## config.mk

```make
export PLATFORM = ihp-sg13g2
export DESIGN_NAME = tl_ul_initiator
export DESIGN_NICKNAME = d
export VERILOG_FILES = /design/src/rtl/tl_ul_initiator.sv
export SDC_FILE = /design/constraint.sdc
export NUM_CORES = 1
export LEC_CHECK = 0
export BUFFER_PORTS_ARGS = -buffer_cell sg13g2_buf_4
export CAP_MARGIN = 25
export CORE_ASPECT_RATIO = 0.5
export CORE_MARGIN = 20
export CORE_UTILIZATION = 50
export DETAILED_ROUTE_END_ITERATION = 16
export HOLD_SLACK_MARGIN = 0.06
export MAX_ROUTING_LAYER = Metal4
export PLACE_DENSITY = 0.89
export SYNTH_ARGS = -nofsm -noshare
export SYNTH_HDL_FRONTEND = slang
export SYNTH_SLANG_ARGS = --single-unit
```

## constraint.sdc

```tcl
create_clock -name clk -period 9.23 [get_ports clk]
set_input_delay 1.3845 -clock clk [delete_from_list [all_inputs] [get_ports clk]]
set_output_delay 1.3845 -clock clk [all_outputs]
set_load 0.01 [all_outputs]
```

## src/rtl/tl_ul_initiator.sv

```systemverilog
// Single-outstanding TileLink-UL initiator: turns a simple request/response
// client port into 128-bit Get/Put A-channel messages and collects the D reply.
module tl_ul_initiator #(
    parameter logic [2:0]  SOURCE_ID = 3'd0,
    parameter int unsigned TIMEOUT   = 1024
) (
    input  logic         clk,
    input  logic         rst,
    input  logic         req_valid,
    output logic         req_ready,
    input  logic         req_wr,
    input  logic [31:0]  req_addr,
    input  logic [127:0] req_wdata,
    input  logic [15:0]  req_wmask,
    output logic         rsp_valid,
    input  logic         rsp_ready,
    output logic [127:0] rsp_rdata,
    output logic         rsp_err,
    output logic         tlmst_a_valid,
    input  logic         tlmst_a_ready,
    output logic [2:0]   tlmst_a_opcode,
    output logic [2:0]   tlmst_a_param,
    output logic [7:0]   tlmst_a_size,
    output logic [2:0]   tlmst_a_source,
    output logic [31:0]  tlmst_a_address,
    output logic [15:0]  tlmst_a_mask,
    output logic [127:0] tlmst_a_data,
    output logic         tlmst_a_corrupt,
    input  logic         tlmst_d_valid,
    output logic         tlmst_d_ready,
    input  logic [2:0]   tlmst_d_opcode,
    input  logic [1:0]   tlmst_d_param,
    input  logic [7:0]   tlmst_d_size,
    input  logic [2:0]   tlmst_d_source,
    input  logic [2:0]   tlmst_d_sink,
    input  logic         tlmst_d_denied,
    input  logic [127:0] tlmst_d_data,
    input  logic         tlmst_d_corrupt
);

    localparam logic [2:0]  OP_PUT_FULL    = 3'd0;
    localparam logic [2:0]  OP_PUT_PARTIAL = 3'd1;
    localparam logic [2:0]  OP_GET         = 3'd4;
    localparam logic [2:0]  OP_ACK         = 3'd0;
    localparam logic [2:0]  OP_ACK_DATA    = 3'd1;
    localparam logic        TMO_EN         = (TIMEOUT != 0);
    localparam logic [31:0] TMO_LAST       = (TIMEOUT == 0) ? 32'd0 : 32'(TIMEOUT - 1);

    typedef enum logic [2:0] {
        ST_IDLE  = 3'd0,
        ST_AREQ  = 3'd1,
        ST_DWAIT = 3'd2,
        ST_RESP  = 3'd3,
        ST_DRAIN = 3'd4
    } state_t;

    state_t         state_r;
    logic           wr_r;
    logic           late_r;
    logic [31:0]    cnt_r;
    logic           req_ready_r;
    logic           rsp_valid_r;
    logic [127:0]   rsp_rdata_r;
    logic           rsp_err_r;
    logic           a_valid_r;
    logic [2:0]     a_opcode_r;
    logic [2:0]     a_param_r;
    logic [7:0]     a_size_r;
    logic [2:0]     a_source_r;
    logic [31:0]    a_address_r;
    logic [15:0]    a_mask_r;
    logic [127:0]   a_data_r;
    logic           a_corrupt_r;
    logic           d_ready_r;

    logic [2:0]     d_exp_op_s;
    logic           d_err_s;
    logic           timeout_hit_s;
    logic           unused_ok_s;

    // Response classification for the beat currently on the D channel.
    always_comb begin
        d_exp_op_s    = wr_r ? OP_ACK : OP_ACK_DATA;
        d_err_s       = tlmst_d_denied | tlmst_d_corrupt |
                        (tlmst_d_source != SOURCE_ID) | (tlmst_d_opcode != d_exp_op_s);
        timeout_hit_s = TMO_EN && (cnt_r == TMO_LAST);
    end

    assign unused_ok_s = ^{tlmst_d_param, tlmst_d_size, tlmst_d_sink, req_addr[3:0]};

    // Transaction FSM; every port-facing signal is a register updated here.
    always_ff @(posedge clk or posedge rst) begin
        if (rst) begin
            state_r     <= ST_IDLE;
            wr_r        <= 1'b0;
            late_r      <= 1'b0;
            cnt_r       <= 32'd0;
            req_ready_r <= 1'b1;
            rsp_valid_r <= 1'b0;
            rsp_rdata_r <= 128'd0;
            rsp_err_r   <= 1'b0;
            a_valid_r   <= 1'b0;
            a_opcode_r  <= 3'd0;
            a_param_r   <= 3'd0;
            a_size_r    <= 8'd0;
            a_source_r  <= 3'd0;
            a_address_r <= 32'd0;
            a_mask_r    <= 16'd0;
            a_data_r    <= 128'd0;
            a_corrupt_r <= 1'b0;
            d_ready_r   <= 1'b0;
        end else begin
            case (state_r)
                ST_IDLE: begin
                    if (req_valid) begin
                        wr_r        <= req_wr;
                        req_ready_r <= 1'b0;
                        a_valid_r   <= 1'b1;
                        a_opcode_r  <= !req_wr ? OP_GET :
                                       (req_wmask == 16'hFFFF) ? OP_PUT_FULL : OP_PUT_PARTIAL;
                        a_param_r   <= 3'd0;
                        a_size_r    <= 8'd4;
                        a_source_r  <= SOURCE_ID;
                        a_address_r <= {req_addr[31:4], 4'h0};
                        a_mask_r    <= req_wr ? req_wmask : 16'hFFFF;
                        a_data_r    <= req_wr ? req_wdata : 128'd0;
                        a_corrupt_r <= 1'b0;
                        state_r     <= ST_AREQ;
                    end
                end
                ST_AREQ: begin
                    if (a_valid_r && tlmst_a_ready) begin
                        a_valid_r <= 1'b0;
                        cnt_r     <= 32'd0;
                        d_ready_r <= 1'b1;
                        state_r   <= ST_DWAIT;
                    end
                end
                ST_DWAIT: begin
                    // A real beat wins over a timeout expiring in the same cycle.
                    if (tlmst_d_valid) begin
                        rsp_rdata_r <= (!wr_r && !d_err_s) ? tlmst_d_data : 128'd0;
                        rsp_err_r   <= d_err_s;
                        rsp_valid_r <= 1'b1;
                        d_ready_r   <= 1'b0;
                        state_r     <= ST_RESP;
                    end else if (timeout_hit_s) begin
                        rsp_rdata_r <= 128'd0;
                        rsp_err_r   <= 1'b1;
                        rsp_valid_r <= 1'b1;
                        d_ready_r   <= 1'b0;
                        late_r      <= 1'b1;
                        state_r     <= ST_RESP;
                    end else begin
                        cnt_r <= cnt_r + 32'd1;
                    end
                end
                ST_RESP: begin
                    if (rsp_ready) begin
                        rsp_valid_r <= 1'b0;
                        if (late_r) begin
                            d_ready_r <= 1'b1;
                            state_r   <= ST_DRAIN;
                        end else begin
                            req_ready_r <= 1'b1;
                            state_r     <= ST_IDLE;
                        end
                    end
                end
                ST_DRAIN: begin
                    // Swallow the reply that arrived after we gave up on it.
                    if (tlmst_d_valid) begin
                        late_r      <= 1'b0;
                        d_ready_r   <= 1'b0;
                        req_ready_r <= 1'b1;
                        state_r     <= ST_IDLE;
                    end
                end
                default: begin
                    late_r      <= 1'b0;
                    rsp_valid_r <= 1'b0;
                    a_valid_r   <= 1'b0;
                    d_ready_r   <= 1'b0;
                    req_ready_r <= 1'b1;
                    state_r     <= ST_IDLE;
                end
            endcase
        end
    end

    assign req_ready       = req_ready_r;
    assign rsp_valid       = rsp_valid_r;
    assign rsp_rdata       = rsp_rdata_r;
    assign rsp_err         = rsp_err_r;
    assign tlmst_a_valid   = a_valid_r;
    assign tlmst_a_opcode  = a_opcode_r;
    assign tlmst_a_param   = a_param_r;
    assign tlmst_a_size    = a_size_r;
    assign tlmst_a_source  = a_source_r;
    assign tlmst_a_address = a_address_r;
    assign tlmst_a_mask    = a_mask_r;
    assign tlmst_a_data    = a_data_r;
    assign tlmst_a_corrupt = a_corrupt_r;
    assign tlmst_d_ready   = d_ready_r;

endmodule

```

==> results of run 1 <==
==> cell usage after synthesis (14+ instances only) <==
cell type / count
nor4_1: 20
buf_2: 18
nor2b_1: 25
buf_1: 98
a21oi_1: 25
nand3_1: 14
mux2_1: 36
nor2_1: 14
nand4_1: 22
or3_1: 17
nand2_1: 298
dfrbpq_1: 345
and2_1: 135
a21o_1: 134
o21ai_1: 178
==> metrics by stage <==
stage          power (W)  cells  cell area, µm²    util
2_1_floorplan   0.003212   1467           27500       -
3_3_place_gp    0.003892   2144           36660  0.6819
3_5_place_dp    0.003943   2144           36660  0.6819
4_1_cts         0.005315   2203           39290  0.7310
5_1_grt         0.005475   2203           39290  0.7310
6_report        0.005305   2203           39290  0.7310
==> sequential cells by signal, indices dropped and copies added, names as in the netlist, 2 cells and up <==
signal           flops
tlmst_a_data       128
tlmst_a_mask        16
cnt_r               32
state_r              3
tlmst_a_address     28
tlmst_a_opcode       2
rsp_rdata          128
==> metal layers <==
metal / routed length, µm / part of all wire / global-route usage / up-vias
Metal1: - / - / - / 6633
Metal4: 5291 / 0.066 / 0.01151 / 0
Metal5: 0 / 0 / - / -
Metal2: 49650 / 0.62 / 0.3933 / 6534
Metal3: 25170 / 0.31 / 0.1526 / 540
==> cell families (layout without fill, tap and decap cells) <==
logic type / Yosys count / after routing / synth area share
and+or+nand+nor: 583 / 583 / 0.1800
DFF: 345 / 345 / 0.6174
AOI/OAI and AO/OA: 338 / 338 / 0.1300
buffers and inverters: 144 / 880 / 0.04746
muxes: 36 / 36 / 0.02386
xor gates and xnor gates: 2 / 2 / 0.001061
other: 1 / 19 / 0.0002651
==> power groups by stage <==
stage	sequential (W)	clock (W)	combinational, W
2_1_floorplan	0.00283	0	0.000383
3_3_place_gp	0.00275	0	0.00114
3_5_place_dp	0.00277	0	0.00118
4_1_cts	0.00276	0.00137	0.00119
5_1_grt	0.00278	0.00143	0.00127
6_report	0.00275	0.00137	0.00119
==> tightest hold or removal path, delay by kind of cell, from the launching register on <==
family,cells,cell delay (ps)
AOI/OAI and AO/OA,1,40
DFF,1,180
and+or+nand+nor,1,40
==> area by class of cell <==
type | instances | area, µm²
flip-flops and latches | 345 | 16900
tie cells | 19 | 137.9
clock buffers | 58 | 2631
inverters | 11 | 59.88
multi-input cells | 959 | 9166
repair buffers | 810 | 10390
clock inverters | 1 | 5.443
fillers | 2189 | 14460
==> worst paths after layout <==
path	startpoint	end	cells past startpoint
worst max register to register	cnt_r[10]	rsp_rdata[60]	11
worst max-delay path	tlmst_d_valid	rsp_rdata[60]	12
worst min register to register	tlmst_a_data[109]	tlmst_a_data[109]	2
min in group asynchronous	rst	rsp_rdata[3]	2
max in group asynchronous	rst	rsp_rdata[77]	7
worst min-delay path	tlmst_a_data[109]	tlmst_a_data[109]	2
==> key figures, run 1 <==
Floorplan
  – Chip Width: 370.9 µm
  – Starting Density: 0.5092
  – Die Y: 205.5 µm
  – Die footprint: 76200 µm²
  – Rows: 43
  – Num ports: 659
  – Tap cell count: 0
  – Core Area: 53760 µm²

Route
  – DRC: 0
  – Antenna viol nets, final: 0
  – First drt pass iteration count: 5
  – DR vias: 13710
  – Wire length after detailed routing: 80110 µm
  – Drt wl/cell: 36.36 µm
  – Vias per cell: 6.222
  – Iter 0 DRT Violations: 962

Global route
  – Total GRT Usage: 0.1830
  – Initial antenna violation count: 0
  – Vias in the first global route: 13420
  – GR Overflow Total: 0
  – Global-route wire length before repair: 112800 µm
  – Largest net degree at the start of global routing: 9

Run
  – Max-cap violations: 0

Timing
  – Final setup margin: 5940 ps
  – RSZ-0062 raised after global routing: false
  – Final Skew: 7.684 ps
  – Hold slack: 281.2 ps
  – Rel. slew slack: 0.7903
  – Final slew viol count: 0
  – Worst-margin pin slew: 525.9 ps
  – Fin crit share: 0.3564
  – Fin. Hold Viols: 0
  – TNS Setup: 0 ps
  – Final setup viols: 0
  – Pins over their fanout limit: 0
  – Fmax achieved: 304.0 MHz
  – Post-route minimum period: 3290 ps

Setup path
  – Critical Path RT: 9380 ps
  – Setup crit end kind: flop
  – Worst path bufs/invs: 9
  – Critical path startpoint category: input port
  – Critical-path cell list: buf_4, buf_1, o21ai_1, buf_1, buf_1, buf_1, buf_1, buf_1, buf_1, buf_1, and2_1, a21o_1
  – Worst path arrival time: 3440 ps
  – Delay of the slowest critical-path stage: 460 ps
  – Reg-to-reg slack, setup: 6550 ps
  – Max FO, Critical Path: 8
  – Critical path type: input port to flop
  – Crit-path most repeated cell: buf_1
  – Slowest library cell on the worst path: o21ai_1
  – Top delay family on crit path: buffers and inverters

Clock network
  – Max Root-Sink Buffers: 3
  – Clock-pin slew on the worst setup and hold paths: 30 ps
  – Root buffer cell: buf_16
  – Cts repair resizes: 0
  – Hold buffer count at cts: 0
  – CTS buffer count: 53
  – Post-CTS setup repair buffer count: 0
  – CTS Sinks: 345
  – Clock H-tree levels: 3
  – CTS tree: built
  – Worst-Skew Late Latency: 280 ps

Cells and area
  – # nets final: 2531
  – Share of cells above drive strength 1: 0.3105
  – Commonest non-fill, non-tap cell in the layout: buf_4
  – Most frequent cells in the layout: buf_4 (622), dfrbpq_1 (345), nand2_1 (298), buf_1 (188), o21ai_1 (178)
  – Number of antenna cells inserted: 0
  – Synthesis-to-finish area growth: 43.55%

Synthesis
  – Syn_area_per_cell: 18.89 µm²
  – Area contributors post-synth: dfrbpq_1 (62%), nand2_1 (7.9%), a21o_1 (6.2%), o21ai_1 (5.9%), and2_1 (4.5%)
  – Synth top area share: 0.6174
  – Post-synthesis cell type count: 29
  – Register area share after synthesis: 0.6174
  – Synthesis Warnings: 1
  – Primary FF master, synth: dfrbpq_1
  – Most area-hungry cell type in the Yosys netlist: dfrbpq_1
  – Synth Register Bits: 345
  – Post-Syn Instances: 1449
  – Cell area after synthesis: 27370 µm²

Power
  – Net Sw Power: 0.001207 W
  – Power density cells: 135.0 nW/µm²
  – Switching Fraction: 0.2275
  – Leak: 1297 nW
  – Power share of the clock group: 0.257
  – Internal cell power: 0.004097 W
  – Flop pwr share: 0.519
  – Worst ir drop on vdd: 2.468 mV
  – Combinational share of power: 0.223

Run status
  – Run status: complete, no violations

Placed design
  – Input/output buffers: 622
  – RePlAce Congestion: 0.6587
  – Pre-CTS WS: 5732 ps
  – Post-DP HPWL: 65370 µm

Worst hold path
  – Tightest Hold Check Type: flop to flop
Power figures use the tool's default switching activity.
==> run 2: changes to the inputs <==
Settings changed: ABC_AREA from default to 1, CORE_UTILIZATION 50 to 45, PLACE_DENSITY 0.89 to 0.85.
Clock period 9.23 ns to 2.92 ns, I/O delays scaled along.
==> run 2 against run 1 <==
Non-clock buffer count shrank 10; routed wire length grew 2.7%; cell area shrank 1.4%; count of clock-buffer cells in the layout is the same; combinational power grew to 3.5 times the previous value; register-to-register slack lost 5700 ps; critical path type is now flop to flop; power grew to 3.3 times the previous value; critical endpoint is now tlmst_a_data[17]; worst setup slack lost 5100 ps; largest cell class unchanged.
==> key figures, run 2 <==
Floorplan
  – Starting Density: 0.4651
  – Num ports: 659
  – Tap cell count: 0
  – Die footprint: 81110 µm²
  – Die Y: 211.6 µm
  – Core Area: 57000 µm²
  – Rows: 44
  – Chip Width: 383.3 µm

Setup path
  – R2R Path Start: state_r[1]
  – Critical path type: flop to flop
  – Critical path startpoint category: flop
  – Slowest library cell on the worst path: nand2_1
  – Worst path arrival time: 2170 ps
  – Critical-path cell list: nor2_1, inv_1, nor2_1, nand2_1, inv_1, nand2_1, buf_2, buf_2, buf_1, buf_1, o21ai_1
  – Max FO, Critical Path: 8
  – Worst path bufs/invs: 6
  – R2r endpoint: tlmst_a_data[17]
  – Worst Reg-to-Reg Cells: 11
  – Setup crit end kind: flop
  – Reg-to-reg slack, setup: 890 ps
  – Worst Setup SP: state_r[1]
  – Top delay family on crit path: buffers and inverters
  – Critical Path RT: 3060 ps
  – Delay of the slowest critical-path stage: 250 ps

Route
  – Iter 0 DRT Violations: 877
  – Wire length after detailed routing: 82250 µm
  – Drt wl/cell: 35.65 µm
  – DRC: 0
  – Vias per cell: 6.014
  – DR vias: 13880
  – Antenna viol nets, final: 0
  – First drt pass iteration count: 5

Synthesis
  – Primary FF master, synth: dfrbpq_1
  – Synthesis Warnings: 1
  – Post-Syn Instances: 1532
  – Syn_area_per_cell: 17.31 µm²
  – Synth Register Bits: 345
  – Cell area after synthesis: 26510 µm²
  – Top post-synthesis cells by count: dfrbpq_1 (345), inv_1 (310), o21ai_1 (266)
  – Most area-hungry cell type in the Yosys netlist: dfrbpq_1
  – Area contributors post-synth: dfrbpq_1 (64%), o21ai_1 (9.1%), inv_1 (6.4%), nand3_1 (5.0%), nand2_1 (4.4%)
  – Register area share after synthesis: 0.6375
  – Synth top area share: 0.6375
  – Most frequent cell after synthesis: dfrbpq_1
  – Post-synthesis cell type count: 30

Placed design
  – Post-place instance area: 36110 µm²
  – Pre-CTS WS: 774.1 ps
  – RePlAce Congestion: 0.6502
  – Input/output buffers: 622
  – Post-DP HPWL: 68350 µm

Clock network
  – CTS tree: built
  – CTS Sinks: 345
  – Root buffer cell: buf_16
  – Hold buffer count at cts: 0
  – Clock-pin slew on the worst setup and hold paths: 20 ps
  – Max Root-Sink Buffers: 3
  – Post-CTS setup repair buffer count: 0
  – Clock H-tree levels: 3
  – Worst-Skew Late Latency: 290 ps
  – Cts repair resizes: 0
  – CTS buffer count: 53

Timing
  – Final setup viols: 0
  – RSZ-0062 raised after global routing: false
  – Worst-margin pin slew: 349.6 ps
  – Final slew viol count: 0
  – Post-route minimum period: 2031 ps
  – Rel. slew slack: 0.8606
  – Final Skew: 16.81 ps
  – TNS Setup: 0 ps
  – Fmax achieved: 492.3 MHz
  – Pins over their fanout limit: 0
  – Fin crit share: 0.6957
  – Hold slack: 288.0 ps
  – Final setup margin: 888.5 ps
  – Fin. Hold Viols: 0

Global route
  – Largest net degree at the start of global routing: 9
  – Global-route wire length before repair: 115200 µm
  – Total GRT Usage: 0.1767
  – Initial antenna violation count: 0
  – GR Overflow Total: 0
  – Vias in the first global route: 13420

Power
  – Leak: 1514 nW
  – Power density cells: 449.6 nW/µm²
  – Worst ir drop on vdd: 8.450 mV

Cells and area
  – Number of antenna cells inserted: 0
  – Most frequent cells in the layout: buf_4 (622), dfrbpq_1 (345), inv_1 (310), o21ai_1 (266), buf_1 (168)
  – Synthesis-to-finish area growth: 46.16%
  – Design area: 38750 µm²
  – Share of cells above drive strength 1: 0.3108
  – Utilization after layout: 0.6798
  – Commonest non-fill, non-tap cell in the layout: buf_4
  – # nets final: 2635

Worst hold path
  – Tightest Hold Check Type: flop to flop
  – Hold path cells: 2
  – Hold endpoint: tlmst_a_data[51]
  – Hold path startpoint: tlmst_a_data[51]

Run status
  – Run status: complete, no violations

Run
  – Max-cap violations: 0
run 2: cell types whose count changed in the layout (fill, tap and decap cells not counted), sizes merged, moves of 88 or more:
cell / before / now
inv: 12 / 317
nand3: 14 / 145
and2: 135 / 9
nand2: 298 / 166
a21o: 134 / 5
o21ai: 178 / 266
run 2: power by group:
| part | switching, W | internal [W] |
|---|---|---|
| Sequential | 0.000569 | 0.00838 |
| Combinational | 0.00206 | 0.00209 |
| Clock | 0.00144 | 0.00289 |
| Total | 0.00407 | 0.0134 |
run 2: kinds of logic after synthesis:
kind of cell | after synthesis | synth area share
multiplexers | 30 | 0.02053
buffers and inverters | 418 | 0.09876
XOR/XNOR | 1 | 0.0005475
flip-flops | 345 | 0.6375
AND/OR/NAND/NOR | 438 | 0.1383
other | 1 | 0.0002738
AO/OA/AOI/OAI | 299 | 0.1041
run 2: through the flow:
| stage | cells | total power [W] |
|---|---|---|
| 2_1_floorplan | 1550 | 0.01046 |
| 3_3_place_gp | 2248 | 0.01296 |
| 3_5_place_dp | 2248 | 0.01312 |
| 4_1_cts | 2307 | 0.01745 |
| 5_1_grt | 2307 | 0.01801 |
| 6_report | 2307 | 0.01742 |
run 2: how the worst max path moves through the flow:
| stage | endpoint | slack [ps] | depth (start not counted) |
|---|---|---|---|
| 2_1_floorplan | cnt_r[0] | 780 | 1 |
| 3_3_place_gp | rsp_rdata[49] | 830 | 9 |
| 3_5_place_dp | rsp_rdata[55] | 770 | 9 |
| 4_1_cts | tlmst_a_data[17] | 890 | 11 |
| 5_1_grt | tlmst_a_data[122] | 650 | 11 |
| 6_report | tlmst_a_data[17] | 890 | 11 |
run 2: final cells by class:
type / instances / area, µm²
Clock buffer: 58 / 2631
Clock inverter: 1 / 5.443
Fill cell: 2510 / 18250
Inverter: 316 / 1736
Multi-Input combinational cell: 768 / 6985
Sequential cell: 345 / 16900
Tie cell: 19 / 137.9
Timing Repair Buffer: 800 / 10350
run 2: metal layers:
layer / track usage / routed length (µm)
Metal5: - / 0
Metal2: 0.3834 / 49970
Metal4: 0.007381 / 6529
Metal3: 0.1472 / 25760
run 2: worst min-delay path, delay by kind of cell (launching register included):
| family | cells | cell delay, ps |
|---|---|---|
| AO/OA/AOI/OAI | 1 | 40 |
| flip-flops | 1 | 170 |
| AND/OR/NAND/NOR | 1 | 40 |
==> run 3: changes to the inputs <==
Clock period 2.92 ns to 1.8 ns, I/O delays scaled along.
==> run 3 against run 2 <==
Cell area up 1.2%; count of clock-buffer cells in the layout unchanged; die area stayed put; sequential share of layout area fell by 0.51 points; combinational power rose by 66%; critical path type unchanged; largest power group unchanged; routed wire length is 3.1% higher; clock skew down 7.7 ps.
==> key figures, run 3 (same netlist as run 2, synthesis figures left out) <==
Cells and area
  – # nets final: 2672
  – Most frequent cells in the layout: buf_4 (624), dfrbpq_1 (345), inv_1 (309), o21ai_1 (266), buf_1 (177)
  – Synthesis-to-finish area growth: 47.89%
  – Commonest non-fill, non-tap cell in the layout: buf_4
  – Non-Filler Instances: 2344
  – Number of antenna cells inserted: 0
  – Fillcell total: 2481
  – Share of cells above drive strength 1: 0.3187
  – Utilization after layout: 0.6879

Timing
  – Final slew viol count: 0
  – Fin crit share: 0.9349
  – Fin. Hold Viols: 0
  – TNS Setup: 0 ps
  – Final Skew: 9.127 ps
  – Rel. slew slack: 0.8899
  – RSZ-0062 raised after global routing: false
  – Fmax achieved: 594.2 MHz
  – Final setup viols: 0
  – Worst-margin pin slew: 276.0 ps
  – Post-route minimum period: 1683 ps
  – Pins over their fanout limit: 0

Power
  – Leak: 1498 nW
  – Power density cells: 726.3 nW/µm²
  – Final Power: 0.02848 W
  – Worst ir drop on vdd: 13.07 mV

Worst hold path
  – Tightest Hold Check Type: input port to flop

Global route
  – Largest net degree at the start of global routing: 9
  – Initial antenna violation count: 0
  – GR Overflow Total: 0
  – Vias in the first global route: 13700
  – Global-route wire length before repair: 117600 µm
  – Total GRT Usage: 0.1814

Clock network
  – CTS Sinks: 345
  – Max Root-Sink Buffers: 3
  – Root buffer cell: buf_16
  – Clock-pin slew on the worst setup and hold paths: 30 ps
  – CTS tree: built
  – Clock H-tree levels: 3
  – Hold buffer count at cts: 0
  – CTS buffer count: 53
  – Worst-Skew Late Latency: 280 ps

Route
  – Vias per cell: 5.975
  – WL Metal2: 50840 µm
  – Wire length after detailed routing: 84760 µm
  – Wire length on Metal3: 27560 µm
  – DRC: 0
  – Antenna viol nets, final: 0
  – DR vias: 14010
  – First drt pass iteration count: 5
  – Iter 0 DRT Violations: 905
  – Drt wl/cell: 36.16 µm
  – Metal4 routed WL: 6369 µm

Setup path
  – Critical path startpoint category: flop
  – Critical Path RT: 1930 ps
  – Critical path type: flop to flop
  – Max FO, Critical Path: 8
  – Setup crit end kind: flop
  – Worst path arrival time: 1810 ps

Placed design
  – Placed Cells: 2283
  – Post-DP HPWL: 69680 µm
  – Input/output buffers: 622
  – RePlAce Congestion: 0.6976

Run status
  – Run status: complete, no violations

Run
  – Max-cap violations: 0

Floorplan
  – Num ports: 659
  – Die footprint: 81110 µm²
  – Die Y: 211.6 µm
  – Rows: 44
  – Core Area: 57000 µm²
  – Chip Width: 383.3 µm
  – Starting Density: 0.4651
  – Tap cell count: 0
-- run 3: final cells by class --
| class | count | area [µm²] | area share |
|---|---|---|---|
| Sequential cell | 345 | 16900 | 0.4310 |
| Timing Repair Buffer | 837 | 10800 | 0.2754 |
| Multi-Input combinational cell | 768 | 6989 | 0.1783 |
| Clock buffer | 58 | 2631 | 0.06710 |
| Inverter | 316 | 1745 | 0.04452 |
| Tie cell | 19 | 137.9 | 0.003517 |
| Clock inverter | 1 | 5.443 | 0.0001388 |
-- run 3: what timing repair did --
action	4_1_cts	5_1_grt
gates resized for setup	0	4
setup endpoints to repair	0	112
setup buffers	0	2
-- run 3: worst paths after layout --
path                                     to  slack [ps]  cells past startpoint              from
min reg2reg                tlmst_a_data[72]         290                      2  tlmst_a_data[72]
max in group asynchronous  tlmst_a_data[23]         960                      5               rst
min                           rsp_rdata[77]         160                      3  tlmst_d_data[77]
min in group asynchronous          cnt_r[5]         210                      2               rst
max reg2reg                tlmst_a_data[79]         120                     10        state_r[1]
max                        tlmst_a_data[79]         120                     10        state_r[1]
-- run 3: stage by stage --
stage | setup slack [ps] | hold WS, ps | area [µm²]
6_report | 117.2 | 158.8 | 39210
4_1_cts | 51.98 | 101.5 | 39190
5_1_grt | 0.6020 | 108.3 | 39210
3_5_place_dp | 2.771 | 283.6 | 36550
3_3_place_gp | 192.1 | 274.2 | 36530
2_1_floorplan | 544.1 | 264.4 | 26660
-- run 3: report_power, final --
group          switching, W  internal (W)  total (W)
sequential         0.000952        0.0136     0.0145
clock               0.00236       0.00468    0.00704
combinational       0.00338       0.00352    0.00689
total               0.00669        0.0218     0.0285
-- run 3: critical path, cell delays in order, from the launching register on --
cell      delay (ps)
dfrbpq_1         240
nor2_1            70
inv_1            120
nor2_1            90
nand2_1           80
buf_2            160
buf_1            190
buf_1            170
buf_1            230
nand2_1          120
o21ai_1           70
-- run 3: per-layer routing --
layer | track usage | vias to the layer above | share of wire
Metal1 | - | 6735 | -
Metal2 | 0.3826 | 6655 | 0.60
Metal3 | 0.1564 | 616 | 0.33
Metal4 | 0.01209 | 0 | 0.075
Metal5 | - | - | 0
